Note: the PDK is modified. The flow below ran on ASAP7 with modified .lib files, in which the cells' delays, pin capacitances and power were randomly rescaled. The results are therefore not those of the original ASAP7. The other PDK files (.lef, .gds, wire RC) are unchanged.

--- src/rtl/regfile_pkg.sv ---
// Shared types and defaults for the scoreboarded register file.
// Optional write-to-read forwarding is enabled with REGFILE_BYPASS_EN.
package regfile_pkg;

    localparam int DATA_W_DEF   = 32;
    localparam int NUM_REGS_DEF = 16;
    localparam int ADDR_W_DEF   = $clog2(NUM_REGS_DEF);

    typedef logic [ADDR_W_DEF-1:0] reg_addr_t;
    typedef logic [DATA_W_DEF-1:0] reg_data_t;

    // Wide result; callers truncate to their own register width.
    function automatic longint unsigned init_value(
        input int unsigned idx,
        input int unsigned step
    );
        return 64'(idx) * 64'(step);
    endfunction

endpackage

--- src/rtl/regfile_scoreboard_sb.sv ---
// Pending-write tracker: reservations set a bit, write-back clears it.
// Also owns the reservation ack, stray-write error pulse and pending count.
module regfile_scoreboard_sb
    import regfile_pkg::*;
#(
    parameter int NUM_REGS = NUM_REGS_DEF,
    parameter int ADDR_W   = $clog2(NUM_REGS)
) (
    input  logic              clk,
    input  logic              rst_n,
    input  logic              rsv_valid,
    input  logic [ADDR_W-1:0] rsv_addr,
    input  logic              wr_en,
    input  logic [ADDR_W-1:0] wr_addr,
    output logic              rsv_ack,
    output logic [NUM_REGS-1:0] pending,
    output logic              wr_err,
    output logic [ADDR_W:0]   pend_cnt
);

    logic rsv_set;
    logic wr_hit;
    logic clr_valid;

    assign rsv_ack   = rsv_valid && (rsv_addr == '0 || !pending[rsv_addr]);
    assign rsv_set   = rsv_ack && rsv_addr != '0;
    assign wr_hit    = wr_en && wr_addr != '0;
    assign clr_valid = wr_hit && pending[wr_addr];

    // Clear before set: a fresh reservation outlives a same-cycle stray write.
    always_ff @(posedge clk or negedge rst_n) begin
        if (!rst_n) begin
            pending  <= '0;
            wr_err   <= 1'b0;
            pend_cnt <= '0;
        end else begin
            wr_err <= wr_hit && !pending[wr_addr];
            if (wr_hit) pending[wr_addr] <= 1'b0;
            if (rsv_set) pending[rsv_addr] <= 1'b1;
            if (rsv_set && !clr_valid)
                pend_cnt <= pend_cnt + 1'b1;
            else if (clr_valid && !rsv_set)
                pend_cnt <= pend_cnt - 1'b1;
        end
    end

endmodule

--- src/rtl/regfile_scoreboard.sv ---
// Register file with N combinational read ports, one write port and a
// pending-write scoreboard. Define REGFILE_BYPASS_EN for write forwarding.
module regfile_scoreboard
    import regfile_pkg::*;
#(
    parameter int DATA_W    = DATA_W_DEF,
    parameter int NUM_REGS  = NUM_REGS_DEF,
    parameter int ADDR_W    = $clog2(NUM_REGS),
    parameter int NUM_RD    = 2,
    parameter int INIT_STEP = 10
) (
    input  logic                     clk,
    input  logic                     rst_n,
    input  logic [NUM_RD*ADDR_W-1:0] rd_addr,
    output logic [NUM_RD*DATA_W-1:0] rd_data,
    output logic [NUM_RD-1:0]        rd_busy,
    input  logic                     rsv_valid,
    input  logic [ADDR_W-1:0]        rsv_addr,
    output logic                     rsv_ack,
    input  logic                     wr_en,
    input  logic [ADDR_W-1:0]        wr_addr,
    input  logic [DATA_W-1:0]        wr_data,
    output logic                     wr_err,
    output logic [ADDR_W:0]          pend_cnt
);

    logic [DATA_W-1:0]   regs [NUM_REGS];
    logic [NUM_REGS-1:0] pending;

    // R0 is reset to zero and never written, so it reads as zero.
    always_ff @(posedge clk or negedge rst_n) begin
        if (!rst_n) begin
            for (int i = 0; i < NUM_REGS; i++)
                regs[i] <= DATA_W'(init_value(i, INIT_STEP));
        end else if (wr_en && wr_addr != '0) begin
            regs[wr_addr] <= wr_data;
        end
    end

    for (genvar k = 0; k < NUM_RD; k++) begin : g_rd
        logic [ADDR_W-1:0] addr;
        assign addr = rd_addr[k*ADDR_W +: ADDR_W];
`ifdef REGFILE_BYPASS_EN
        logic hit;
        assign hit = wr_en && wr_addr != '0 && addr == wr_addr;
        assign rd_data[k*DATA_W +: DATA_W] = hit ? wr_data : regs[addr];
        assign rd_busy[k] = pending[addr] && !hit;
`else
        assign rd_data[k*DATA_W +: DATA_W] = regs[addr];
        assign rd_busy[k] = pending[addr];
`endif
    end

    regfile_scoreboard_sb #(
        .NUM_REGS (NUM_REGS),
        .ADDR_W   (ADDR_W)
    ) u_sb (
        .clk       (clk),
        .rst_n     (rst_n),
        .rsv_valid (rsv_valid),
        .rsv_addr  (rsv_addr),
        .wr_en     (wr_en),
        .wr_addr   (wr_addr),
        .rsv_ack   (rsv_ack),
        .pending   (pending),
        .wr_err    (wr_err),
        .pend_cnt  (pend_cnt)
    );

endmodule
--- config.mk ---
export PLATFORM = asap7
export DESIGN_NAME = regfile_scoreboard
export DESIGN_NICKNAME = d
export VERILOG_FILES = /design/src/rtl/regfile_pkg.sv /design/src/rtl/regfile_scoreboard_sb.sv /design/src/rtl/regfile_scoreboard.sv
export SDC_FILE = /design/constraint.sdc
export NUM_CORES = 1
export LEC_CHECK = 0
export BUFFER_PORTS_ARGS = -buffer_cell BUFx2_ASAP7_75t_R
export CAP_MARGIN = 20
export CORE_MARGIN = 1
export CORE_UTILIZATION = 40
export CORNER = TC
export CTS_BUF_LIST = BUFx16f_ASAP7_75t_R
export CTS_CLUSTER_DIAMETER = 30
export CTS_CLUSTER_SIZE = 40
export DETAILED_ROUTE_END_ITERATION = 8
export GPL_TIMING_DRIVEN = 0
export SLEW_MARGIN = 20
export SYNTH_ARGS = -nofsm -noshare
export SYNTH_HDL_FRONTEND = slang
export SYNTH_HIERARCHICAL = 1
export SYNTH_MINIMUM_KEEP_SIZE = 0
export SYNTH_SLANG_ARGS = --single-unit
export TC_NLDM_LIB_FILES = /design/modified/asap7sc7p5t_AO_RVT_TT_nldm_211120.lib /design/modified/asap7sc7p5t_INVBUF_RVT_TT_nldm_220122.lib /design/modified/asap7sc7p5t_OA_RVT_TT_nldm_211120.lib /design/modified/asap7sc7p5t_SIMPLE_RVT_TT_nldm_211120.lib /design/modified/asap7sc7p5t_SEQ_RVT_TT_nldm_220123.lib
export TNS_END_PERCENT = 10
--- constraint.sdc ---
# times in ps, capacitances in fF
create_clock -name clk -period 550 [get_ports clk]
set_input_delay 110 -clock clk [delete_from_list [all_inputs] [get_ports clk]]
set_output_delay 110 -clock clk [all_outputs]
set_load 0.5 [all_outputs]
--- asap7_excerpts/config.mk ---
# From asap7/config.mk (excerpt)
# The design's config.mk overrides what is set with ?=.
export DONT_USE_CELLS          = *x1p*_ASAP7* *xp*_ASAP7*
export DONT_USE_CELLS          += SDF* ICG*
export IO_PLACER_H             ?= M4
export IO_PLACER_V             ?= M5
export PLACE_DENSITY ?= 0.60
export MIN_ROUTING_LAYER       ?= M2
export MIN_CLK_ROUTING_LAYER   ?= M4
export MAX_ROUTING_LAYER       ?= M7
--- asap7_excerpts/tech.lef ---
# From asap7/lef/asap7_tech_1x_201209.lef (excerpt)
LAYER M2
  TYPE ROUTING ;
  DIRECTION HORIZONTAL ;
  WIDTH 0.018 ;
  PITCH 0.045 0.036 ;
END M2
LAYER M3
  TYPE ROUTING ;
  DIRECTION VERTICAL ;
  PITCH 0.036 ;
  WIDTH 0.018 ;
END M3
LAYER M4
  TYPE ROUTING ;
  DIRECTION HORIZONTAL ;
  PITCH 0.048 ;
  WIDTH 0.024 ;
END M4
LAYER M5
  TYPE ROUTING ;
  DIRECTION VERTICAL ;
  PITCH 0.048 ;
  WIDTH 0.024 ;
END M5
LAYER M6
  TYPE ROUTING ;
  DIRECTION HORIZONTAL ;
  PITCH 0.064 ;
  WIDTH 0.032 ;
END M6
LAYER M7
  TYPE ROUTING ;
  DIRECTION VERTICAL ;
  PITCH 0.064 ;
  WIDTH 0.032 ;
  TYPE ROUTING ;
  DIRECTION VERTICAL ;
END M7
# From asap7/lef/asap7sc7p5t_28_R_1x_220121a.lef (excerpt)
SITE asap7sc7p5t
  CLASS CORE ;
  SIZE 0.054 BY 0.270 ;
END asap7sc7p5t
--- asap7_excerpts/setRC.tcl ---
# From asap7/setRC.tcl (excerpt)
# kohm/um and fF/um, for estimates until the routed wires are extracted.
set_layer_rc -layer M2 -resistance 4.62311E-02 -capacitance 1.84542E-01
set_layer_rc -layer M3 -resistance 3.63251E-02 -capacitance 1.53955E-01
set_layer_rc -layer M4 -resistance 2.03083E-02 -capacitance 1.89434E-01
set_layer_rc -layer M5 -resistance 1.93005E-02 -capacitance 1.71593E-01
set_layer_rc -layer M6 -resistance 1.18619E-02 -capacitance 1.76146E-01
set_layer_rc -layer M7 -resistance 1.25311E-02 -capacitance 1.47030E-01
set_wire_rc -signal -resistance 3.23151E-02 -capacitance 1.73323E-01
set_wire_rc -clock -resistance 5.13971E-02 -capacitance 1.44549E-01
--- asap7_excerpts/modified/cells.lib ---
/* modified .lib (not the original values) */
/* An excerpt, not the whole library; the values are the modified ones that the flow read. Cells:
   for some kinds of gate, the type with the most total area after synthesis (run 1). Some cells of
   the worst setup path after layout (run 1) are included. Delay tables are given for some arcs of
   that path, cut to the rows and columns near its slews and loads. Where several tables fit an
   arc's edges, the slowest sets its delay; tables that set no delay on this path are left out.
   Further tables are examples, with their first few index points only. All files have the units and
   conditions of the first. Other cells, attributes and tables are omitted. */
/* /design/modified/asap7sc7p5t_AO_RVT_TT_nldm_211120.lib (modified) */
library (asap7sc7p5t_AO_RVT_TT_nldm_211120) {
  delay_model : table_lookup;
  capacitive_load_unit (1,ff);
  leakage_power_unit : "1pW";
  time_unit : "1ps";
  voltage_unit : "1V";
  nom_voltage : 0.7;
  lu_table_template (delay_template_7x7_x1) {
    variable_1 : input_net_transition;
    variable_2 : total_output_net_capacitance;
  }
  power_lut_template (power_template_7x7_x1) {
    variable_1 : input_transition_time;
    variable_2 : total_output_net_capacitance;
  }
  cell (AO21x1_ASAP7_75t_R) {
    area : 0.08748;
    leakage_power () {
      value : 61.8798;
    }
    pin (Y) {
      direction : output;
      function : "(A1 * A2) + (B)";
      timing () {
        related_pin : "A1";
        timing_sense : positive_unate;
        timing_type : combinational;
        cell_rise (delay_template_7x7_x1) {
          index_1 ("5, 10");
          index_2 ("0.72, 1.44, 2.88");
          values ( \
            "14.3042, 17.1118, 22.2134", \
            "15.2547, 18.0609, 23.1578" \
          );
        }
      }
      internal_power () {
        related_pin : "B";
        when : "(!A1 * !A2)";
        rise_power (power_template_7x7_x1) {
          index_1 ("5, 10, 20");
          index_2 ("0.72, 1.44, 2.88");
          values ( \
            "0.106126, 0.110382, 0.113867", \
            "0.101758, 0.105774, 0.109387", \
            "0.0974778, 0.100863, 0.105422" \
          );
        }
      }
    }
    pin (A1) {
      direction : input;
      capacitance : 0.611627;
      rise_capacitance : 0.611627;
      fall_capacitance : 0.602227;
    }
    pin (A2) {
      direction : input;
      capacitance : 0.627022;
      rise_capacitance : 0.627022;
      fall_capacitance : 0.626571;
    }
    pin (B) {
      direction : input;
      capacitance : 0.627811;
      rise_capacitance : 0.620961;
      fall_capacitance : 0.627811;
    }
  }
}
/* /design/modified/asap7sc7p5t_INVBUF_RVT_TT_nldm_220122.lib (modified) */
library (asap7sc7p5t_INVBUF_RVT_TT_nldm_211120) {
  lu_table_template (delay_template_7x7_x1) {
    variable_1 : input_net_transition;
    variable_2 : total_output_net_capacitance;
  }
  cell (BUFx2_ASAP7_75t_R) {
    area : 0.0729;
    leakage_power () {
      value : 90.0412;
    }
    pin (Y) {
      direction : output;
      function : "A";
      timing () {
        related_pin : "A";
        timing_sense : positive_unate;
        timing_type : combinational;
        cell_rise (delay_template_7x7_x1) {
          index_1 ("5, 10");
          index_2 ("1.44, 2.88, 5.76");
          values ( \
            "13.5399, 16.1908, 20.9678", \
            "14.9612, 17.5564, 22.4209" \
          );
        }
      }
    }
    pin (A) {
      direction : input;
      capacitance : 0.59305;
      rise_capacitance : 0.59305;
      fall_capacitance : 0.592995;
    }
  }
  cell (INVx1_ASAP7_75t_R) {
    area : 0.04374;
    leakage_power () {
      value : 18.4172;
    }
    pin (Y) {
      direction : output;
      function : "!A";
      timing () {
        related_pin : "A";
        timing_sense : negative_unate;
        timing_type : combinational;
        cell_rise (delay_template_7x7_x1) {
          index_1 ("20, 40, 80, 160");
          index_2 ("0.72, 1.44, 2.88, 5.76, 11.52");
          values ( \
            "9.85422, 12.9783, 17.9899, 27.5889, 46.7855", \
            "13.3364, 17.5938, 24.0007, 33.9676, 53.136", \
            "17.9212, 23.9048, 32.9296, 46.1717, 66.2602", \
            "24.2804, 32.559, 45.1018, 63.5552, 90.185" \
          );
        }
      }
    }
    pin (A) {
      direction : input;
      capacitance : 0.570334;
      rise_capacitance : 0.570334;
      fall_capacitance : 0.570075;
    }
  }
}
/* /design/modified/asap7sc7p5t_OA_RVT_TT_nldm_211120.lib (modified) */
library (asap7sc7p5t_OA_RVT_TT_nldm_211120) {
  lu_table_template (delay_template_7x7_x1) {
    variable_1 : input_net_transition;
    variable_2 : total_output_net_capacitance;
  }
  cell (OA211x2_ASAP7_75t_R) {
    area : 0.11664;
    leakage_power () {
      value : 69.7162;
    }
    pin (Y) {
      direction : output;
      function : "(A1 * B * C) + (A2 * B * C)";
    }
    pin (A1) {
      direction : input;
      capacitance : 0.649162;
      rise_capacitance : 0.642554;
      fall_capacitance : 0.649162;
    }
    pin (A2) {
      direction : input;
      capacitance : 0.687488;
      rise_capacitance : 0.687146;
      fall_capacitance : 0.687488;
    }
    pin (B) {
      direction : input;
      capacitance : 0.52377;
      rise_capacitance : 0.52377;
      fall_capacitance : 0.51544;
    }
    pin (C) {
      direction : input;
      capacitance : 0.537924;
      rise_capacitance : 0.537924;
      fall_capacitance : 0.526488;
    }
  }
  cell (OA21x2_ASAP7_75t_R) {
    area : 0.10206;
    pin (Y) {
      direction : output;
      function : "(A1 * B) + (A2 * B)";
      timing () {
        related_pin : "A2";
        timing_sense : positive_unate;
        timing_type : combinational;
        cell_rise (delay_template_7x7_x1) {
          index_1 ("20, 40");
          index_2 ("1.44, 2.88");
          values ( \
            "34.3617, 39.4408", \
            "41.7273, 46.8761" \
          );
        }
      }
    }
    pin (A1) {
      direction : input;
      capacitance : 0.73773;
      rise_capacitance : 0.727703;
      fall_capacitance : 0.73773;
    }
    pin (A2) {
      direction : input;
      capacitance : 0.777905;
      rise_capacitance : 0.776619;
      fall_capacitance : 0.777905;
    }
    pin (B) {
      direction : input;
      capacitance : 0.76163;
      rise_capacitance : 0.76163;
      fall_capacitance : 0.751598;
    }
  }
}
/* /design/modified/asap7sc7p5t_SIMPLE_RVT_TT_nldm_211120.lib (modified) */
library (asap7sc7p5t_SIMPLE_RVT_TT_nldm_211120) {
  lu_table_template (delay_template_7x7_x1) {
    variable_1 : input_net_transition;
    variable_2 : total_output_net_capacitance;
  }
  power_lut_template (power_template_7x7_x1) {
    variable_1 : input_transition_time;
    variable_2 : total_output_net_capacitance;
  }
  cell (AND2x2_ASAP7_75t_R) {
    area : 0.08748;
    leakage_power () {
      value : 50.9272;
    }
    pin (Y) {
      direction : output;
      function : "(A * B)";
    }
    pin (A) {
      direction : input;
      capacitance : 0.536492;
      rise_capacitance : 0.536492;
      fall_capacitance : 0.521814;
    }
    pin (B) {
      direction : input;
      capacitance : 0.584217;
      rise_capacitance : 0.583888;
      fall_capacitance : 0.584217;
    }
  }
  cell (AND4x2_ASAP7_75t_R) {
    area : 0.11664;
    pin (Y) {
      direction : output;
      function : "(A * B * C * D)";
      timing () {
        related_pin : "D";
        timing_sense : positive_unate;
        timing_type : combinational;
        cell_rise (delay_template_7x7_x1) {
          index_1 ("5, 10, 20, 40");
          index_2 ("5.76, 11.52, 23.04");
          values ( \
            "43.9004, 55.7871, 77.3573", \
            "44.7653, 56.6475, 78.2308", \
            "46.2154, 58.0678, 79.6698", \
            "48.7127, 60.5611, 82.1624" \
          );
        }
      }
    }
    pin (A) {
      direction : input;
      capacitance : 0.659453;
      rise_capacitance : 0.658379;
      fall_capacitance : 0.659453;
    }
    pin (B) {
      direction : input;
      capacitance : 0.611782;
      rise_capacitance : 0.611782;
      fall_capacitance : 0.599646;
    }
    pin (C) {
      direction : input;
      capacitance : 0.609038;
      rise_capacitance : 0.609038;
      fall_capacitance : 0.595442;
    }
    pin (D) {
      direction : input;
      capacitance : 0.628056;
      rise_capacitance : 0.628056;
      fall_capacitance : 0.613972;
    }
  }
  cell (FAx1_ASAP7_75t_R) {
    area : 0.20412;
    leakage_power () {
      value : 82.7537;
    }
    pin (CON) {
      direction : output;
      function : "(!A * !B) + (!A * !CI) + (!B * !CI)";
      timing () {
        related_pin : "CI";
        timing_sense : negative_unate;
        timing_type : combinational;
        when : "(A * !B)";
        cell_fall (delay_template_7x7_x1) {
          index_1 ("20, 40, 80");
          index_2 ("2.88, 5.76");
          values ( \
            "36.1267, 54.9951", \
            "43.5067, 62.6028", \
            "57.0611, 78.1833" \
          );
        }
      }
    }
    pin (SN) {
      direction : output;
      function : "(A * B * !CI) + (A * !B * CI) + (!A * B * CI) + (!A * !B * !CI)";
    }
    pin (A) {
      direction : input;
      capacitance : 1.73561;
      rise_capacitance : 1.73213;
      fall_capacitance : 1.73561;
    }
    pin (B) {
      direction : input;
      capacitance : 1.89687;
      rise_capacitance : 1.89607;
      fall_capacitance : 1.89687;
    }
    pin (CI) {
      direction : input;
      capacitance : 1.41974;
      rise_capacitance : 1.41768;
      fall_capacitance : 1.41974;
    }
  }
  cell (NAND2x1_ASAP7_75t_R) {
    area : 0.08748;
    leakage_power () {
      value : 62.9525;
    }
    pin (Y) {
      direction : output;
      function : "(!A) + (!B)";
      timing () {
        related_pin : "A";
        timing_sense : negative_unate;
        timing_type : combinational;
        cell_rise (delay_template_7x7_x1) {
          index_1 ("5, 10, 20");
          index_2 ("0.72, 1.44, 2.88");
          values ( \
            "9.13185, 11.7403, 16.8281", \
            "10.6414, 13.3355, 18.4063", \
            "13.8606, 16.504, 21.6375" \
          );
        }
      }
    }
    pin (A) {
      direction : input;
      capacitance : 1.02979;
      rise_capacitance : 1.02979;
      fall_capacitance : 0.99213;
    }
    pin (B) {
      direction : input;
      capacitance : 1.02994;
      rise_capacitance : 1.0284;
      fall_capacitance : 1.02994;
    }
  }
  cell (NOR2x1_ASAP7_75t_R) {
    area : 0.08748;
    leakage_power () {
      value : 30.3632;
    }
    pin (Y) {
      direction : output;
      function : "(!A * !B)";
      internal_power () {
        related_pin : "B";
        rise_power (power_template_7x7_x1) {
          index_1 ("5, 10");
          index_2 ("0.72, 1.44");
          values ( \
            "0.305629, 0.311618", \
            "0.295939, 0.305156" \
          );
        }
      }
    }
    pin (A) {
      direction : input;
      capacitance : 1.31178;
      rise_capacitance : 1.2625;
      fall_capacitance : 1.31178;
    }
    pin (B) {
      direction : input;
      capacitance : 1.33251;
      rise_capacitance : 1.33251;
      fall_capacitance : 1.32927;
    }
  }
  cell (NOR3x1_ASAP7_75t_R) {
    area : 0.16038;
    pin (Y) {
      direction : output;
      function : "(!A * !B * !C)";
      timing () {
        related_pin : "C";
        timing_sense : negative_unate;
        timing_type : combinational;
        cell_fall (delay_template_7x7_x1) {
          index_1 ("10, 20, 40");
          index_2 ("2.88, 5.76");
          values ( \
            "21.8668, 31.8859", \
            "25.3796, 35.3891", \
            "32.8094, 42.8678" \
          );
        }
      }
    }
    pin (A) {
      direction : input;
      capacitance : 1.72375;
      rise_capacitance : 1.72375;
      fall_capacitance : 1.71972;
    }
    pin (B) {
      direction : input;
      capacitance : 1.67446;
      rise_capacitance : 1.60733;
      fall_capacitance : 1.67446;
    }
    pin (C) {
      direction : input;
      capacitance : 1.61811;
      rise_capacitance : 1.5439;
      fall_capacitance : 1.61811;
    }
  }
  cell (OR3x1_ASAP7_75t_R) {
    area : 0.08748;
    leakage_power () {
      value : 45.4418;
    }
    pin (Y) {
      direction : output;
      function : "(A) + (B) + (C)";
      timing () {
        related_pin : "A";
        timing_sense : positive_unate;
        timing_type : combinational;
        cell_rise (delay_template_7x7_x1) {
          index_1 ("5, 10, 20");
          index_2 ("0.72, 1.44, 2.88");
          values ( \
            "10.6438, 13.092, 17.7446", \
            "11.9843, 14.4279, 19.0878", \
            "14.2843, 16.7338, 21.3989" \
          );
        }
      }
    }
    pin (A) {
      direction : input;
      capacitance : 0.561934;
      rise_capacitance : 0.561934;
      fall_capacitance : 0.559941;
    }
    pin (B) {
      direction : input;
      capacitance : 0.525409;
      rise_capacitance : 0.514656;
      fall_capacitance : 0.525409;
    }
    pin (C) {
      direction : input;
      capacitance : 0.525681;
      rise_capacitance : 0.513924;
      fall_capacitance : 0.525681;
    }
  }
  cell (TIEHIx1_ASAP7_75t_R) {
    area : 0.04374;
    leakage_power () {
      value : 0.36827;
    }
    pin (H) {
      direction : output;
      function : "1";
    }
  }
  cell (XNOR2x1_ASAP7_75t_R) {
    area : 0.17496;
    leakage_power () {
      value : 109.204;
    }
    pin (Y) {
      direction : output;
      function : "(A * B) + (!A * !B)";
      timing () {
        related_pin : "B";
        timing_sense : positive_unate;
        timing_type : combinational;
        when : "A";
        cell_rise (delay_template_7x7_x1) {
          index_1 ("20, 40");
          index_2 ("0.72, 1.44, 2.88");
          values ( \
            "25.5683, 27.8404, 31.8294", \
            "29.749, 32.1208, 36.2327" \
          );
        }
      }
    }
    pin (A) {
      direction : input;
      capacitance : 2.02101;
      rise_capacitance : 1.97686;
      fall_capacitance : 2.02101;
    }
    pin (B) {
      direction : input;
      capacitance : 2.01675;
      rise_capacitance : 2.00224;
      fall_capacitance : 2.01675;
    }
  }
}
/* /design/modified/asap7sc7p5t_SEQ_RVT_TT_nldm_220123.lib (modified) */
library (asap7sc7p5t_SEQ_RVT_TT_nldm_220123) {
  lu_table_template (delay_template_7x7) {
    variable_1 : input_net_transition;
    variable_2 : total_output_net_capacitance;
  }
  power_lut_template (passive_power_template_7x1) {
    variable_1 : input_transition_time;
  }
  cell (DFFASRHQNx1_ASAP7_75t_R) {
    area : 0.37908;
    leakage_power () {
      value : 103.88;
    }
    pin (QN) {
      direction : output;
      function : "IQN";
      timing () {
        related_pin : "CLK";
        timing_sense : non_unate;
        timing_type : rising_edge;
        cell_fall (delay_template_7x7) {
          index_1 ("20, 40, 80");
          index_2 ("1.44, 2.88, 5.76");
          values ( \
            "65.1134, 74.4754, 88.3098", \
            "70.9484, 80.3131, 94.1517", \
            "79.4131, 88.7805, 102.623" \
          );
        }
      }
    }
    pin (CLK) {
      direction : input;
      capacitance : 0.606398;
      rise_capacitance : 0.606398;
      fall_capacitance : 0.604036;
      internal_power () {
        when : "(!D * !RESETN * !SETN * !QN)";
        rise_power (passive_power_template_7x1) {
          index_1 ("5, 10");
          values ( \
            "0.301726, 0.298442" \
          );
        }
      }
    }
    pin (D) {
      direction : input;
      capacitance : 0.735799;
      rise_capacitance : 0.735799;
      fall_capacitance : 0.731969;
    }
    pin (RESETN) {
      direction : input;
      capacitance : 0.969125;
      rise_capacitance : 0.969125;
      fall_capacitance : 0.965894;
    }
    pin (SETN) {
      direction : input;
      capacitance : 1.41408;
      rise_capacitance : 1.41118;
      fall_capacitance : 1.41408;
    }
    ff (IQN,IQNN) {
      clear : "!SETN";
      clocked_on : "CLK";
      next_state : "!D";
      preset : "!RESETN";
    }
  }
}
(results with the modified .lib)
# Yosys cells after proc, flatten, opt, wreduce, memory -nomap -nowiden
# Index checks and enable logic that the tools add are counted.
# Widths: inputs -> output; s select.
# op_classes
addsub	2
n_lt_le_gt_ge	10
mux	25
bitwise	6
n_reduce_logical	19
# op_table
operator	n
$bwmux 512	1
$bmux 32 s4	2
$mux 32	5
$demux 32 s4	1
$mux 16	2
$lt 4x5->1 const B	4
$and 16x16->16	1
$bmux 1 s4	4
$not 16->16	1
$or 16x16->16	1
$ge 5x5->1 const B	3
$not 4->5	3
$logic_and 1x1->1	10
$mux 5	2
$demux 1 s4	2
$ge 4x1->1 const B	2
$reduce_bool 4->1	2
$mux 1	6
$add 5x1->5 const B	1
$lt 5x1->1 const B	1
$sub 5x1->5 const B	1
$logic_not 1->1	4
$logic_not 4->1	1
$reduce_bool 2->1	1
$logic_or 1x1->1	1
# totals
register_bits	534
elab_cells	81

# Longest topological paths before layout
# Gate-level depths: netlist (run 1).
# logic_depth
ltp_word	10
ltp_mapped	14
mapped_depth_nobuf	12

# Modules after synthesis
# Netlist (run 1), hierarchy kept.
# modules_own_cells
module	instances	cells_each	area_per_inst_um2
regfile_scoreboard	1	3259	431.408
regfile_scoreboard_sb	1	188	23.255

# Worst setup path after synthesis (run 1)
# Ideal clock, no wire load.
# synth_path
path_kind	input to register
start	input wr_addr[0]
end	register u_sb.pend_cnt[3]
setup_time_ps	28.9
t_arrival_ps	508.9
setup_slack_ps	12.2
cell_stages	13
n_path_buf	1
path_cell_list	BUFx3 INVx1 OA211x2 OR4x1 AND4x2 NOR3x1 INVx1 FAx1 FAx1 INVx1 OAI21x1 OA21x2 XNOR2x1
# synth_via
elab_chain_len	6
word_cells_on_any_way	10
# synth_lines
item	line	text
start, declared	regfile_scoreboard.sv:21	input logic [ADDR_W-1:0] wr_addr,
$bmux 1 s4 or $reduce_bool 4->1 (tied branches)	regfile_scoreboard_sb.sv:28, regfile_scoreboard_sb.sv:27	
$mux 1 (not written as such) or $logic_and 1x1->1 (tied branches)	regfile_scoreboard_sb.sv:28, regfile_scoreboard_sb.sv:27	
$logic_and 1x1->1 *	regfile_scoreboard_sb.sv:28	assign clr_valid = wr_hit && pending[wr_addr];
$logic_not 1->1	regfile_scoreboard_sb.sv:40	if (rsv_set && !clr_valid)
$logic_and 1x1->1	regfile_scoreboard_sb.sv:40	
$mux 5 or $reduce_bool 2->1 (tied branches)	--	
end signal, assigned	regfile_scoreboard_sb.sv:41	pend_cnt <= pend_cnt + 1'b1;
end signal, assigned	regfile_scoreboard_sb.sv:43	pend_cnt <= pend_cnt - 1'b1;
end, declared	regfile_scoreboard_sb.sv:18	output logic [ADDR_W:0] pend_cnt
# Every way passes the cells marked *; elsewhere a longest branch is shown, timed or not. The select of a mux whose other input is x is not followed.
# A chain may end at the register's enable or synchronous reset.

# Worst setup path in the final report (run 1)
# layout_path
start	register u_sb.pending[1]
end	register u_sb.pend_cnt[3]
# layout_via
elab_chain_len	9
word_cells_on_any_way	15
# layout_lines
item	line	text
start, declared	regfile_scoreboard_sb.sv:16	output logic [NUM_REGS-1:0] pending,
start signal, assigned	regfile_scoreboard_sb.sv:33	pending <= '0;
start signal, assigned by index	regfile_scoreboard_sb.sv:38	if (wr_hit) pending[wr_addr] <= 1'b0;
start signal, assigned by index	regfile_scoreboard_sb.sv:39	if (rsv_set) pending[rsv_addr] <= 1'b1;
$bmux 1 s4	regfile_scoreboard_sb.sv:25	assign rsv_ack = rsv_valid && (rsv_addr == '0 || !pending[rsv_addr]);
$mux 1 (not written as such)	regfile_scoreboard_sb.sv:25	
$logic_not 1->1	regfile_scoreboard_sb.sv:25	
$logic_or 1x1->1	regfile_scoreboard_sb.sv:25	
$logic_and 1x1->1	regfile_scoreboard_sb.sv:25	
$logic_and 1x1->1	regfile_scoreboard_sb.sv:26	assign rsv_set = rsv_ack && rsv_addr != '0;
$logic_not 1->1	regfile_scoreboard_sb.sv:42	else if (clr_valid && !rsv_set)
$logic_and 1x1->1	regfile_scoreboard_sb.sv:42	
$reduce_bool 2->1 (no source line)	--	
# Several ways; a longest one is shown, not always the timed one. The select of a mux whose other input is x is not followed.

# Cells and area after synthesis (run 1), for the excerpt's cell types
# synth_cell_usage
cell_type	n	total_area_um2
DFFASRHQNx1	501	189.919
AO21x1	814	71.209
NOR2x1	493	43.128
AND2x2	278	24.319
OA211x2	181	21.112
NAND2x1	231	20.208
BUFx2	265	19.318
INVx1	179	7.829
OA21x2	76	7.757
OR3x1	67	5.861
FAx1	2	0.408
XNOR2x1	2	0.350
NOR3x1	1	0.160
AND4x2	1	0.117
TIEHIx1	2	0.087
other types (25)	354	42.880
all cells	3447	454.663

# Slew, load and delay along the final worst setup path (run 1)
# Extracted parasitics: loads include the wires, and delays are computed at the effective capacitance, not at the whole load.
# layout_launch
path_kind	register to register
launch_clk_at_ps	66.6
# layout_arcs
cell_type	pins	edge_in_out	wire_delay_in_ps	input_transition_ps	fanout	load_cap_fF	cell_delay_ps	t_out_ps
DFFASRHQNx1	CLK->QN	rise->fall	0.0	25.0	2	2.19	71.3	138.0
INVx1	A->Y	fall->rise	0.1	34.9	4	6.44	34.0	172.1
OA211x2	A1->Y	rise->rise	0.6	54.1	2	2.25	56.9	229.6
OA21x2	A2->Y	rise->rise	0.1	25.4	1	0.83	34.2	263.9
AND4x2	D->Y	rise->rise	0.1	13.2	5	5.78	44.3	308.3
NOR3x1	C->Y	rise->fall	1.8	34.4	6	5.69	40.2	350.4
INVx1	A->Y	fall->rise	0.7	58.0	1	1.50	20.7	371.8
FAx1	CI->CON	rise->fall	0.1	23.8	3	4.13	45.6	417.6
FAx1	B->CON	fall->rise	0.2	74.8	1	0.73	45.2	463.0
INVx1	A->Y	rise->fall	0.1	54.8	2	2.30	20.9	484.0
OAI21x1	B->Y	fall->rise	0.1	24.3	1	0.81	15.2	499.3
OA21x2	A2->Y	rise->rise	0.1	30.5	1	2.15	40.7	540.1
XNOR2x1	B->Y	rise->rise	0.1	21.3	1	0.91	26.4	566.6
# layout_path_end
t_arrival_ps	566.7
required_time_ps	597.7
setup_slack_ps	31.1

(results with the modified .lib)
==> results of run 1 <==
[placed cells by master, fill, tap and decap left out, types with 48 or more instances in the layout]
cell / Yosys / final
NOR2x1: 493 / 493
OA21x2: 76 / 76
NAND2x1: 231 / 231
BUFx2: 265 / 382
BUFx3: 48 / 48
TIEHIx1: 2 / 501
AND2x2: 278 / 278
OR3x1: 67 / 67
AND3x1: 50 / 50
OA211x2: 181 / 181
DFFASRHQNx1: 501 / 501
AOI22x1: 128 / 128
AO21x1: 814 / 814
AO32x1: 67 / 67
INVx1: 179 / 179
[critical path, delay by kind of cell, from the launching register on]
kind                     cells  cell delay (ps)
adder cells (fa/ha/maj)      2               91
flip-flops                   1               71
AND/OR/NAND/NOR              2               85
AO/OA/AOI/OAI                4              147
XOR/XNOR                     1               26
buffers and inverters        3               76
[registers in the layout, summed over array words and instances, names as in the netlist]
name           count
u_sb/pend_cnt      5
u_sb/wr_err        1
regs             480
u_sb/pending      15
[cell families (layout without fill, tap and decap cells)]
logic type,after synthesis,after routing,share of synthesized area
other,3,502,0.0002886
and+or+nand+nor,1142,1142,0.2208
adders and majority gates,2,2,0.0008979
buffers and inverters,508,652,0.07414
DFF,501,501,0.4177
xor gates and xnor gates,3,3,0.001122
AOI/OAI and AO/OA,1288,1288,0.2851
[metal layers]
metal / vias to the layer above / track usage
M1: 12500 / -
M2: 21580 / 0.3325
M3: 2999 / 0.2945
M4: 193 / 0.03060
M5: 8 / 0.01793
M6: 4 / 0
M7: - / 0
[report_power, final]
part           total (uW)  switching [uW]  internal, uW
logic                1430             686           741
clock network         654             425           229
registers            1790             313          1480
[final cells by class]
| class | instances | area share |
|---|---|---|
| repair buffers | 126 | 0.02422 |
| plain buffers | 326 | 0.05097 |
| multi-input cells | 2435 | 0.4584 |
| well taps | 311 | 0.01800 |
| flip-flops and latches | 501 | 0.3770 |
| clock buffers | 17 | 0.01082 |
| inverters | 182 | 0.01595 |
| clock inverters | 1 | 0.001100 |
| tie cells | 502 | 0.04359 |
[metrics by stage]
step           utilization  cell area [sq um]  setup slack, ps
5_1_grt             0.4473              503.8            12.04
6_report            0.4473              503.8            31.07
3_5_place_dp        0.4419              497.8           -38.14
4_1_cts             0.4473              503.8            32.21
3_3_place_gp        0.4387              494.2           -986.7
2_1_floorplan            -              476.5            12.18
[worst max-delay path by stage]
stage / depth (start not counted) / slack, ps / end
final: 12 / 31 / u_sb/pend_cnt[3]$_DFFE_PN0P_
after global routing: 12 / 12 / u_sb/pend_cnt[3]$_DFFE_PN0P_
after CTS: 12 / 32 / u_sb/pend_cnt[3]$_DFFE_PN0P_
after detailed placement: 14 / -38 / u_sb/pend_cnt[3]$_DFFE_PN0P_
after global placement: 1 / -987 / regs[100]$_DFFE_PN1P_
after floorplan: 13 / 12 / u_sb/pend_cnt[3]$_DFFE_PN0P_
[cells in the mapped netlist, types with 5 or more instances]
cell type	count
OAI21x1	7
OA21x2	76
OAI22x1	6
BUFx2	265
AND2x2	278
NAND2x1	231
OR3x1	67
DFFASRHQNx1	501
BUFx3	48
OA211x2	181
NOR2x1	493
AND3x1	50
AND4x1	5
INVx1	179
AOI22x1	128
AO21x1	814
OR2x2	7
AO32x1	67
==> reports/results.tsv, run 1 <==
stage	metric	value	unit
global_routing	vias in the first global route	31120	
critical_path	worst r2r path cells	12	
route	DR vias	37280	
die	Die Ht	35.71	microns
route	M2 Wirelength	5.526	mm
critical_path	crit path max-delay cell type	DFFASRHQNx1	
route	ANT nets after route	0	
cts	cts hold-fix bufs	0	
cts	Post-CTS Resized	0	
cts	CTS tree	done	
route	final WL	15.34	mm
layout	Seq. cell area	189.9	sq um
sta	period utilization	0.9435	
route	First-pass DRT Iterations	5	
yosys	Synth top area share	0.4177	
placement	port bufs	118	
yosys	cell taking the most area after synthesis	DFFASRHQNx1	
placement	gpl congestion	0.6414	
yosys	Seq/Total Area, Yosys	0.4177	
critical_path	Crit path largest cell delay	71	ps
sta	Setup TNS	0	ps
critical_path	reg2reg end	u_sb/pend_cnt[3]$_DFFE_PN0P_	
critical_path	worst-path fanout max	6	
critical_path	crit path DAT	567	ps
critical_path	startpoint class of the critical path	register	
layout	Final nets	4144	
placement	placed cell count	4383	
route	DR top layer	M7	
outcome	status	complete, no violations	
layout	diode count	0	
hold_path	Worst Hold Class	input pin to asynchronous set/reset pin	
cts	Max H-tree Level	1	
power	worst ir drop on vdd	3.423	mV
power	Leak	0.1518	uW
critical_path	R2R setup slack	31	ps
route	Detail Route M4 WL	1.854	mm
die	row cnt	124	
yosys	Syn Inst Count	3447	
yosys	ys async rst share	1.000	
die	Top Ports	125	
power	post-layout total power	3870	uW
yosys	Unique masters post-synth	40	
layout	FILL cells	6179	
route	M3 Wirelength	7.637	mm
global_routing	pin count of the biggest net entering global routing	75	
die	die outline area	1275	sq um
layout	Syn-to-layout area delta	10.80	%
sta	Fin. Hold Viols	0	
placement	Final HPWL DP	12.18	mm
route	Routed WL per cell	3.485	microns
cts	CTS Buf Count	16	
job	max cap viols	0	
critical_path	Crit. Startpoint	u_sb/pending[1]$_DFF_PN0_	
yosys	Mapped Avg Cell Area	0.1319	sq um
yosys	Synth area leaders	DFFASRHQNx1 42%, AO21x1 16%, NOR2x1 9.5%, AND2x2 5.3%, OA211x2 4.6%	
critical_path	Crit Path Class	register to register	
die	Initial Utilization	0.4037	
critical_path	Worst Path Required	598	ps
layout	multi-input gate area in the final layout	230.9	sq um
critical_path	worst path cell trace	INVx1, OA211x2, OA21x2, AND4x2, NOR3x1, INVx1, FAx1, FAx1, INVx1, OAI21x1, OA21x2, XNOR2x1	
yosys	#FFs+latches synth	501	
route	Vias/cell	8.470	
cts	CTS Sinks	501	
power	Cell Pwr Density	7682	nW/um^2
sta	worst slew pin tran	227.9	ps
layout	fin cells	4401	
sta	Final Max Slew Viols	0	
yosys	Mapped Area	454.7	sq um
sta	Setup Viol. Count Final	0	
global_routing	grt ovf	0	
critical_path	crit end category	register	
critical_path	critical path's most frequent cell	INVx1	
global_routing	overall global routing resource usage	0.1391	
route	drt initial violations	961	
sta	Slew HR	0.2880	
die	Core ar.	1126	sq um
global_routing	first-pass GRT wire length	21.04	mm
yosys	Syn. warnings	33	
cts	CTS Buffer Depth	3	
cts	clock root buffer	BUFx16f	
yosys	Main synth FF type	DFFASRHQNx1	
cts	Post-CTS Setup Bufs	0	
sta	clk_skew	5.464	ps
die	Die X-Extent	35.71	microns
cts	Clk Latency, worst-skew pair	67	ps
critical_path	RR Startpoint	u_sb/pending[1]$_DFF_PN0_	
sta	RSZ-0062 raised after global routing	no	
cts	clk slew on worst S/H paths	25	ps
sta	Fmax achieved	1.927	GHz
sta	fin crit period	518.9	ps
layout	layout cell share with drive strength beyond 1	0.2506	
sta	WHS	33.47	ps
route	Residual DRC	0	
Note: power is estimated with default switching activity, not from simulation.
==> run 2, diff against run 1 <==
ABC_AREA = 1   (was default)
CORE_UTILIZATION = 57   (was 40)
PLACE_DENSITY = 0.79   (was default)
RECOVER_POWER = 50   (was default)
(results with the modified .lib)
==> run 2 against run 1 <==
The run now ends with slew limit unresolved. Routed wire length increased by 11%. Maximum frequency increased by 5.5%. Die area decreased by 18%. Largest cell class unchanged. Critical endpoint is now regs[318]$_DFFE_PN0P_. Synthesized cell count increased by 22%. Clock power about the same. Non-clock buffer count increased by 18. Via count increased by 15%. Utilization increased by 17 points. Sequential cell count unchanged.
==> reports/results.tsv, run 2 <==
stage	metric	value	unit	change
cts	clk slew on worst S/H paths	35	ps	+10 ps
yosys	Mapped Area	528.0	sq um	+16%
critical_path	Bufs and invs on worst path	3		unchanged
outcome	failing checks	slew limit		
power	power share of the clock group	0.167		-0.002
global_routing	vias in the first global route	35700		+15%
sta	RSZ-0062 raised after global routing	no		
placement	Placed Area	569.7	sq um	+14%
critical_path	crit path max-delay cell type	BUFx2		
yosys	Synth area leaders	DFFASRHQNx1 36%, AOI21x1 16%, NAND2x1 16%, AO21x1 8.0%, NOR2x1 5.5%		
layout	commonest non-fill, non-tap cells in the layout	965 x NAND2x1, 745 x AOI21x1, 501 x DFFASRHQNx1, 501 x TIEHIx1, 481 x AO21x1		
die	Die Ht	32.44	microns	-9.2%
power	Leak	0.1829	uW	+21%
layout	Final nets	4906		+18%
sta	period utilization	0.8940		-0.04947
global_routing	pin count of the biggest net entering global routing	78		+4.0%
placement	port bufs	117		-0.85%
global_routing	first-pass GRT wire length	23.51	mm	+12%
layout	fin cells	5133		+17%
cts	cts hold-fix bufs	0		unchanged
route	M3 Wirelength	8.007	mm	+4.8%
cts	Max H-tree Level	1		unchanged
yosys	Main synth FF type	DFFASRHQNx1		
layout	number of flip-flops in the largest register	480		unchanged
sta	WHS	58.65	ps	+25.18 ps
global_routing	grt ovf	0		unchanged
yosys	main combinational cell family by area after synthesis	compound AO/OA/AOI/OAI gates		
critical_path	Crit Path Class	input pin to asynchronous set/reset pin		
sta	clk_skew	7.351	ps	+1.887 ps
sta	Final Max Slew Viols	279		+279
layout	diode count	0		unchanged
layout	Finished Cell Area	571.7	sq um	+13%
sta	Slew HR	-0.2786		-0.5665
yosys	area share of fa/ha/maj cells after synthesis	0.0007731		-0.0001248
layout	FILL cells	5237		-15%
die	Initial Utilization	0.5743		+0.1707
critical_path	startpoint class of the critical path	input pin		
critical_path	crit end category	asynchronous set/reset pin		
power	Cell Pwr Density	6813	nW/um^2	-11%
route	ANT nets after route	0		unchanged
hold_path	Worst Hold Class	input pin to register		
outcome	status	complete, but fails checks		
yosys	Syn. warnings	33		unchanged
die	Die X-Extent	32.44	microns	-9.2%
global_routing	Most Crowded Layer GR	M2		
global_routing	M2 GRT Util	0.4282		+0.09570
power	sequential share of power	0.443		-0.019
critical_path	Worst Path Required	645	ps	+47 ps
die	Top Ports	125		unchanged
cts	CTS tree	done		
cts	CTS Buf Count	16		unchanged
yosys	Post-synth top cells	963 x NAND2x1, 745 x AOI21x1, 501 x DFFASRHQNx1		
placement	pre-CTS WS	26.71	ps	+64.86 ps
route	Residual DRC	0		unchanged
yosys	Mapped Avg Cell Area	0.1254	sq um	-4.9%
layout	layout cell share with drive strength beyond 1	0.1593		-0.09130
critical_path	Crit path largest cell delay	158	ps	+87 ps
yosys	Seq/Total Area, Yosys	0.3597		-0.05804
power	Sw Share	0.4083		+0.04057
yosys	Syn Inst Count	4211		+22%
cts	Post-CTS Resized	0		unchanged
global_routing	M4 Use GR	0.08389		+0.05330
critical_path	worst path cell trace	BUFx2, BUFx2, BUFx2		
route	Routed WL per cell	3.313	microns	-4.9%
cts	CTS Buffer Depth	3		unchanged
placement	gpl congestion	0.6940		+8.2%
layout	Syn-to-layout area delta	8.267	%	
route	DR vias	42790		+15%
route	Detail Route M4 WL	3.429	mm	+85%
critical_path	critical path's most frequent cell	BUFx2		
cts	clock root buffer	BUFx16f		
yosys	Synth top area share	0.3597		-0.05804
global_routing	M3 global-route usage	0.3804		+0.08592
critical_path	worst-path fanout max	77		+71
critical_path	crit path DAT	587	ps	+20 ps
power	internal power	2304	uW	-5.8%
route	Vias/cell	8.335		-1.6%
layout	commonest non-fill, non-tap cell in the layout	NAND2x1		
cts	Clk Latency, worst-skew pair	65	ps	-2 ps
power	P_sw	1590	uW	+12%
yosys	Compound-Gate Fraction of Synth Area	0.2961		+0.01109
cts	Post-CTS Setup Bufs	0		unchanged
yosys	cell taking the most area after synthesis	DFFASRHQNx1		
sta	worst slew pin tran	409.1	ps	+181.3 ps
cts	CTS Sinks	501		unchanged
sta	Fmax achieved	2.034	GHz	+5.5%
route	First-pass DRT Iterations	5		unchanged
power	worst ir drop on vdd	3.851	mV	+12%
route	M2 Wirelength	4.883	mm	-12%
placement	Final HPWL DP	13.27	mm	+8.9%
route	final WL	17.01	mm	+11%
job	max cap viols	0		unchanged
power	Comb power frac	0.390		+0.021
layout	register bank with the most flops	regs		
yosys	post-synthesis xor/xnor area fraction	0.0003037		-0.0008186
global_routing	overall global routing resource usage	0.1898		+0.05065
yosys	#FFs+latches synth	501		unchanged
die	die outline area	1052	sq um	-18%
yosys	ys async rst share	1.000		unchanged
placement	placed cell count	5115		+17%
sta	Final WS setup	58.28	ps	+27.21 ps
die	row cnt	112		-9.7%
critical_path	Top delay family on crit path	buffers and inverters		
route	drt initial violations	1113		+16%
die	Core ar.	919.4	sq um	-18%
layout	Largest regs	regs: 480 flops, u_sb/pending: 15 flops, u_sb/pend_cnt: 5 flops		
sta	Fin. Hold Viols	0		unchanged
sta	Setup Viol. Count Final	0		unchanged
yosys	simple-gate share of the synthesized area	0.2504		+0.02960
yosys	dominant cell by count in the synthesized netlist	NAND2x1		
yosys	Unique masters post-synth	36		-10%
sta	fin crit period	491.7	ps	-27.21 ps
-- run 2: cell count changes in the layout (fill, tap and decap cells not counted), sizes merged, moves of 57 or more --
cell,before,now
AOI21,4,745
NOR2,494,336
AND2,280,69
INV,182,389
AO21,814,650
OA211,181,0
OAI21,7,64
NAND2,231,977
AOI22,128,3
OA21,76,6
-- run 2: metrics by stage --
stage	total power, uW	util	TNS, ps
after floorplan	2963	-	0
after global placement	3233	0.6163	-272122
after detailed placement	3242	0.6197	0
after CTS	3862	0.6263	0
after global routing	3970	0.6218	0
final	3895	0.6218	0
-- run 2: kinds of logic after synthesis --
group | Yosys count
XOR/XNOR | 1
adder cells (fa/ha/maj) | 2
flip-flops | 501
other | 3
AND/OR/NAND/NOR | 1488
buffers and inverters | 735
AO/OA/AOI/OAI | 1481
-- run 2: final timing paths --
check | start | endpoint | slack [ps] | depth (start not counted)
max | rst_n | regs[318]$_DFFE_PN0P_ | 58 | 3
min | wr_data[27] | regs[379]$_DFFE_PN0P_ | 59 | 2
max reg2reg | u_sb/pending[14]$_DFF_PN0_ | u_sb/pend_cnt[3]$_DFFE_PN0P_ | 80 | 15
min reg2reg | regs[409]$_DFFE_PN0P_ | regs[409]$_DFFE_PN0P_ | 70 | 2
max in group clk | u_sb/pending[14]$_DFF_PN0_ | u_sb/pend_cnt[3]$_DFFE_PN0P_ | 80 | 15
min in group asynchronous | rst_n | regs[53]$_DFFE_PN0P_ | 59 | 1
-- run 2: layer usage --
| metal | vias up | share of wire |
|---|---|---|
| M7 | - | 0.0011 |
| M6 | 14 | 0.0018 |
| M5 | 50 | 0.038 |
| M4 | 556 | 0.20 |
| M3 | 4623 | 0.47 |
| M2 | 23260 | 0.29 |
| M1 | 14280 | - |
-- run 2: layout make-up --
| type | count | area (sq um) | area share |
|---|---|---|---|
| multi-input combinational | 2972 | 288.7 | 0.5050 |
| sequential | 501 | 189.9 | 0.3322 |
| buffer | 346 | 29.36 | 0.05136 |
| tie | 502 | 21.96 | 0.03841 |
| inverter | 389 | 17.42 | 0.03048 |
| timing repair buffer | 124 | 10.13 | 0.01773 |
| tap | 281 | 8.194 | 0.01433 |
| clock buffer | 17 | 5.453 | 0.009538 |
| clock inverter | 1 | 0.5540 | 0.0009691 |
-- run 2: power groups by stage --
stage	sequential [uW]	clock, uW	combinational, uW
4_1_cts	1720	644	1500
6_report	1730	652	1520
3_5_place_dp	1740	0	1500
5_1_grt	1730	670	1570
2_1_floorplan	1700	0	1260
3_3_place_gp	1760	0	1470
==> run 3, diff against run 2 <==
BUFFER_PORTS_ARGS = -buffer_cell BUFx4_ASAP7_75t_R   (was -buffer_cell BUFx2_ASAP7_75t_R)
(results with the modified .lib)
==> run 3 against run 2 <==
The flow still finishes with violations (slew limit). Largest cell class unchanged. First-iteration DRC count grew 16%. Maximum frequency is 2.2% higher. Utilization up 0.44 points. Count of clock-buffer cells in the layout unchanged. Sequential share of layout area down 0.23 points. Sequential cell count unchanged. Design area increased by 0.71%. Critical endpoint is now regs[357]$_DFFE_PN1P_. Worst hold slack improved by 1.4 ps.
==> reports/results.tsv, run 3 (synthesized netlist as in run 2, its figures left out) <==
stage	metric	value	unit	change
sta	WHS	60.04	ps	+1.394 ps
route	ANT nets after route	0		unchanged
outcome	status	complete, but fails checks		
layout	Finished Cell Area	575.7	sq um	+0.71%
critical_path	startpoint class of the critical path	input pin		
route	M3 Wirelength	7.917	mm	-1.1%
global_routing	first-pass GRT wire length	23.58	mm	+0.27%
cts	clk slew on worst S/H paths	31	ps	-4 ps
critical_path	crit path DAT	488	ps	-99 ps
placement	port bufs	117		unchanged
sta	RSZ-0062 raised after global routing	no		
critical_path	crit path to	regs[357]$_DFFE_PN1P_		
layout	Syn-to-layout area delta	9.035	%	
critical_path	Worst Path Required	557	ps	-88 ps
route	drt initial violations	1290		+16%
route	Residual DRC	0		unchanged
sta	fin crit period	480.9	ps	-10.81 ps
route	M2 Wirelength	4.950	mm	+1.4%
route	Detail Route M4 WL	3.432	mm	about the same
cts	CTS tree	done		
route	final WL	17.07	mm	+0.35%
layout	Largest regs	regs: 480 flops, u_sb/pending: 15 flops, u_sb/pend_cnt: 5 flops		
cts	Post-CTS Resized	0		unchanged
placement	Final HPWL DP	13.34	mm	+0.52%
critical_path	worst r2r path cells	15		unchanged
cts	cts hold-fix bufs	0		unchanged
layout	register bank with the most flops	regs		
sta	Slew HR	-0.4360		-0.1574
cts	Max H-tree Level	1		unchanged
hold_path	Worst Hold Class	input pin to register		
cts	CTS Buffer Depth	3		unchanged
cts	Clk Latency, worst-skew pair	69	ps	+5 ps
global_routing	overall global routing resource usage	0.1906		+0.0007945
sta	Fmax achieved	2.079	GHz	+2.2%
layout	number of flip-flops in the largest register	480		unchanged
sta	period utilization	0.8744		-0.01965
layout	commonest non-fill, non-tap cells in the layout	965 x NAND2x1, 745 x AOI21x1, 501 x DFFASRHQNx1, 501 x TIEHIx1, 481 x AO21x1		
critical_path	reg2reg end	u_sb/pend_cnt[3]$_DFFE_PN0P_		
layout	Core Util, Final	0.6262		+0.004409
job	max cap viols	0		unchanged
global_routing	pin count of the biggest net entering global routing	75		-3.8%
route	First-pass DRT Iterations	5		unchanged
die	die outline area	1052	sq um	unchanged
power	worst ir drop on vdd	3.807	mV	-1.1%
global_routing	grt ovf	0		unchanged
die	Die X-Extent	32.44	microns	unchanged
power	Cell Pwr Density	6805	nW/um^2	-0.12%
route	DR vias	42420		-0.86%
die	Core ar.	919.4	sq um	unchanged
layout	Final nets	4906		unchanged
layout	diode count	0		unchanged
sta	Setup Viol. Count Final	0		unchanged
die	Initial Utilization	0.5743		unchanged
critical_path	Crit. Startpoint	rst_n		
cts	Post-CTS Setup Bufs	0		unchanged
outcome	failing checks	slew limit		
sta	Fin. Hold Viols	0		unchanged
placement	Placed Area	573.2	sq um	+0.60%
critical_path	R2R setup slack	82	ps	+2 ps
die	Top Ports	125		unchanged
cts	clock root buffer	BUFx16f		
sta	clk_skew	8.463	ps	+1.112 ps
critical_path	crit end category	asynchronous set/reset pin		
sta	worst slew pin tran	459.5	ps	+50.38 ps
die	row cnt	112		unchanged
cts	CTS Buf Count	16		unchanged
route	Routed WL per cell	3.325	microns	+0.35%
placement	gpl congestion	0.6977		+0.53%
critical_path	Crit Path Class	input pin to asynchronous set/reset pin		
critical_path	RR Startpoint	u_sb/pending[14]$_DFF_PN0_		
power	Leak	0.1883	uW	+2.9%
global_routing	vias in the first global route	35550		-0.44%
layout	commonest non-fill, non-tap cell in the layout	NAND2x1		
critical_path	worst-path fanout max	70		-9.1%
die	Die Ht	32.44	microns	unchanged
route	Vias/cell	8.264		-0.86%
sta	Final Max Slew Viols	202		-28%
cts	CTS Sinks	501		unchanged
layout	layout cell share with drive strength beyond 1	0.1597		+0.0004122
run 3: cell count changes in the layout (fill, tap and decap cells not counted), moves of 3 or more:
cell     before  now
BUFx4         1  115
BUFx2       400  279
BUFx3        46   49
BUFx12f      17   20
run 3: area by class of cell:
class	count	area, sq um
buffer	346	30.02
clock buffer	17	5.453
clock inverter	1	0.5540
fill	5230	343.6
inverter	389	17.44
multi-input combinational	2972	288.7
sequential	501	189.9
tap	281	8.194
tie	502	21.96
timing repair buffer	124	13.46
run 3: layer usage:
layer  share of wire  GRT usage
M3              0.46     0.3748
M2              0.29     0.4232
M4              0.20    0.09720
M6            0.0037   0.003498
M7           0.00059  0.0005848
M5             0.040    0.04226
run 3: worst min path at each step:
stage                              startpoint                        end  slack, ps  cells after the start
global placement        regs[395]$_DFFE_PN0P_      regs[395]$_DFFE_PN0P_         71                      2
CTS                                     rst_n       regs[53]$_DFFE_PN0P_         33                      1
global route                      wr_data[20]      regs[372]$_DFFE_PN0P_         58                      2
finish                            wr_data[17]      regs[369]$_DFFE_PN0P_         60                      2
floorplan           u_sb/pending[8]$_DFF_PN0_  u_sb/pending[8]$_DFF_PN0_         67                      2
detailed placement      regs[224]$_DFFE_PN0P_      regs[224]$_DFFE_PN0P_         71                      2
run 3: stage by stage:
step | setup WS, ps | std cells | setup TNS [ps] | power [uW]
2_1_floorplan | 84.19 | 4710 | 0 | 2963
3_3_place_gp | -397.8 | 5108 | -40366 | 3246
3_5_place_dp | 30.21 | 5115 | 0 | 3264
4_1_cts | 82.81 | 5133 | 0 | 3882
5_1_grt | 53.65 | 5133 | 0 | 3992
6_report | 69.09 | 5133 | 0 | 3918
run 3: worst max-delay path, cell delays in order:
cell    delay [ps]
BUFx2           79
BUFx24          54
BUFx2          103
run 3: report_power, final:
part	total [uW]	internal (uW)	switching, uW	leakage, uW
clock	654	229	424	0.00593
combinational	1540	658	879	0.151
sequential	1730	1440	290	0.0315
total	3920	2320	1590	0.188
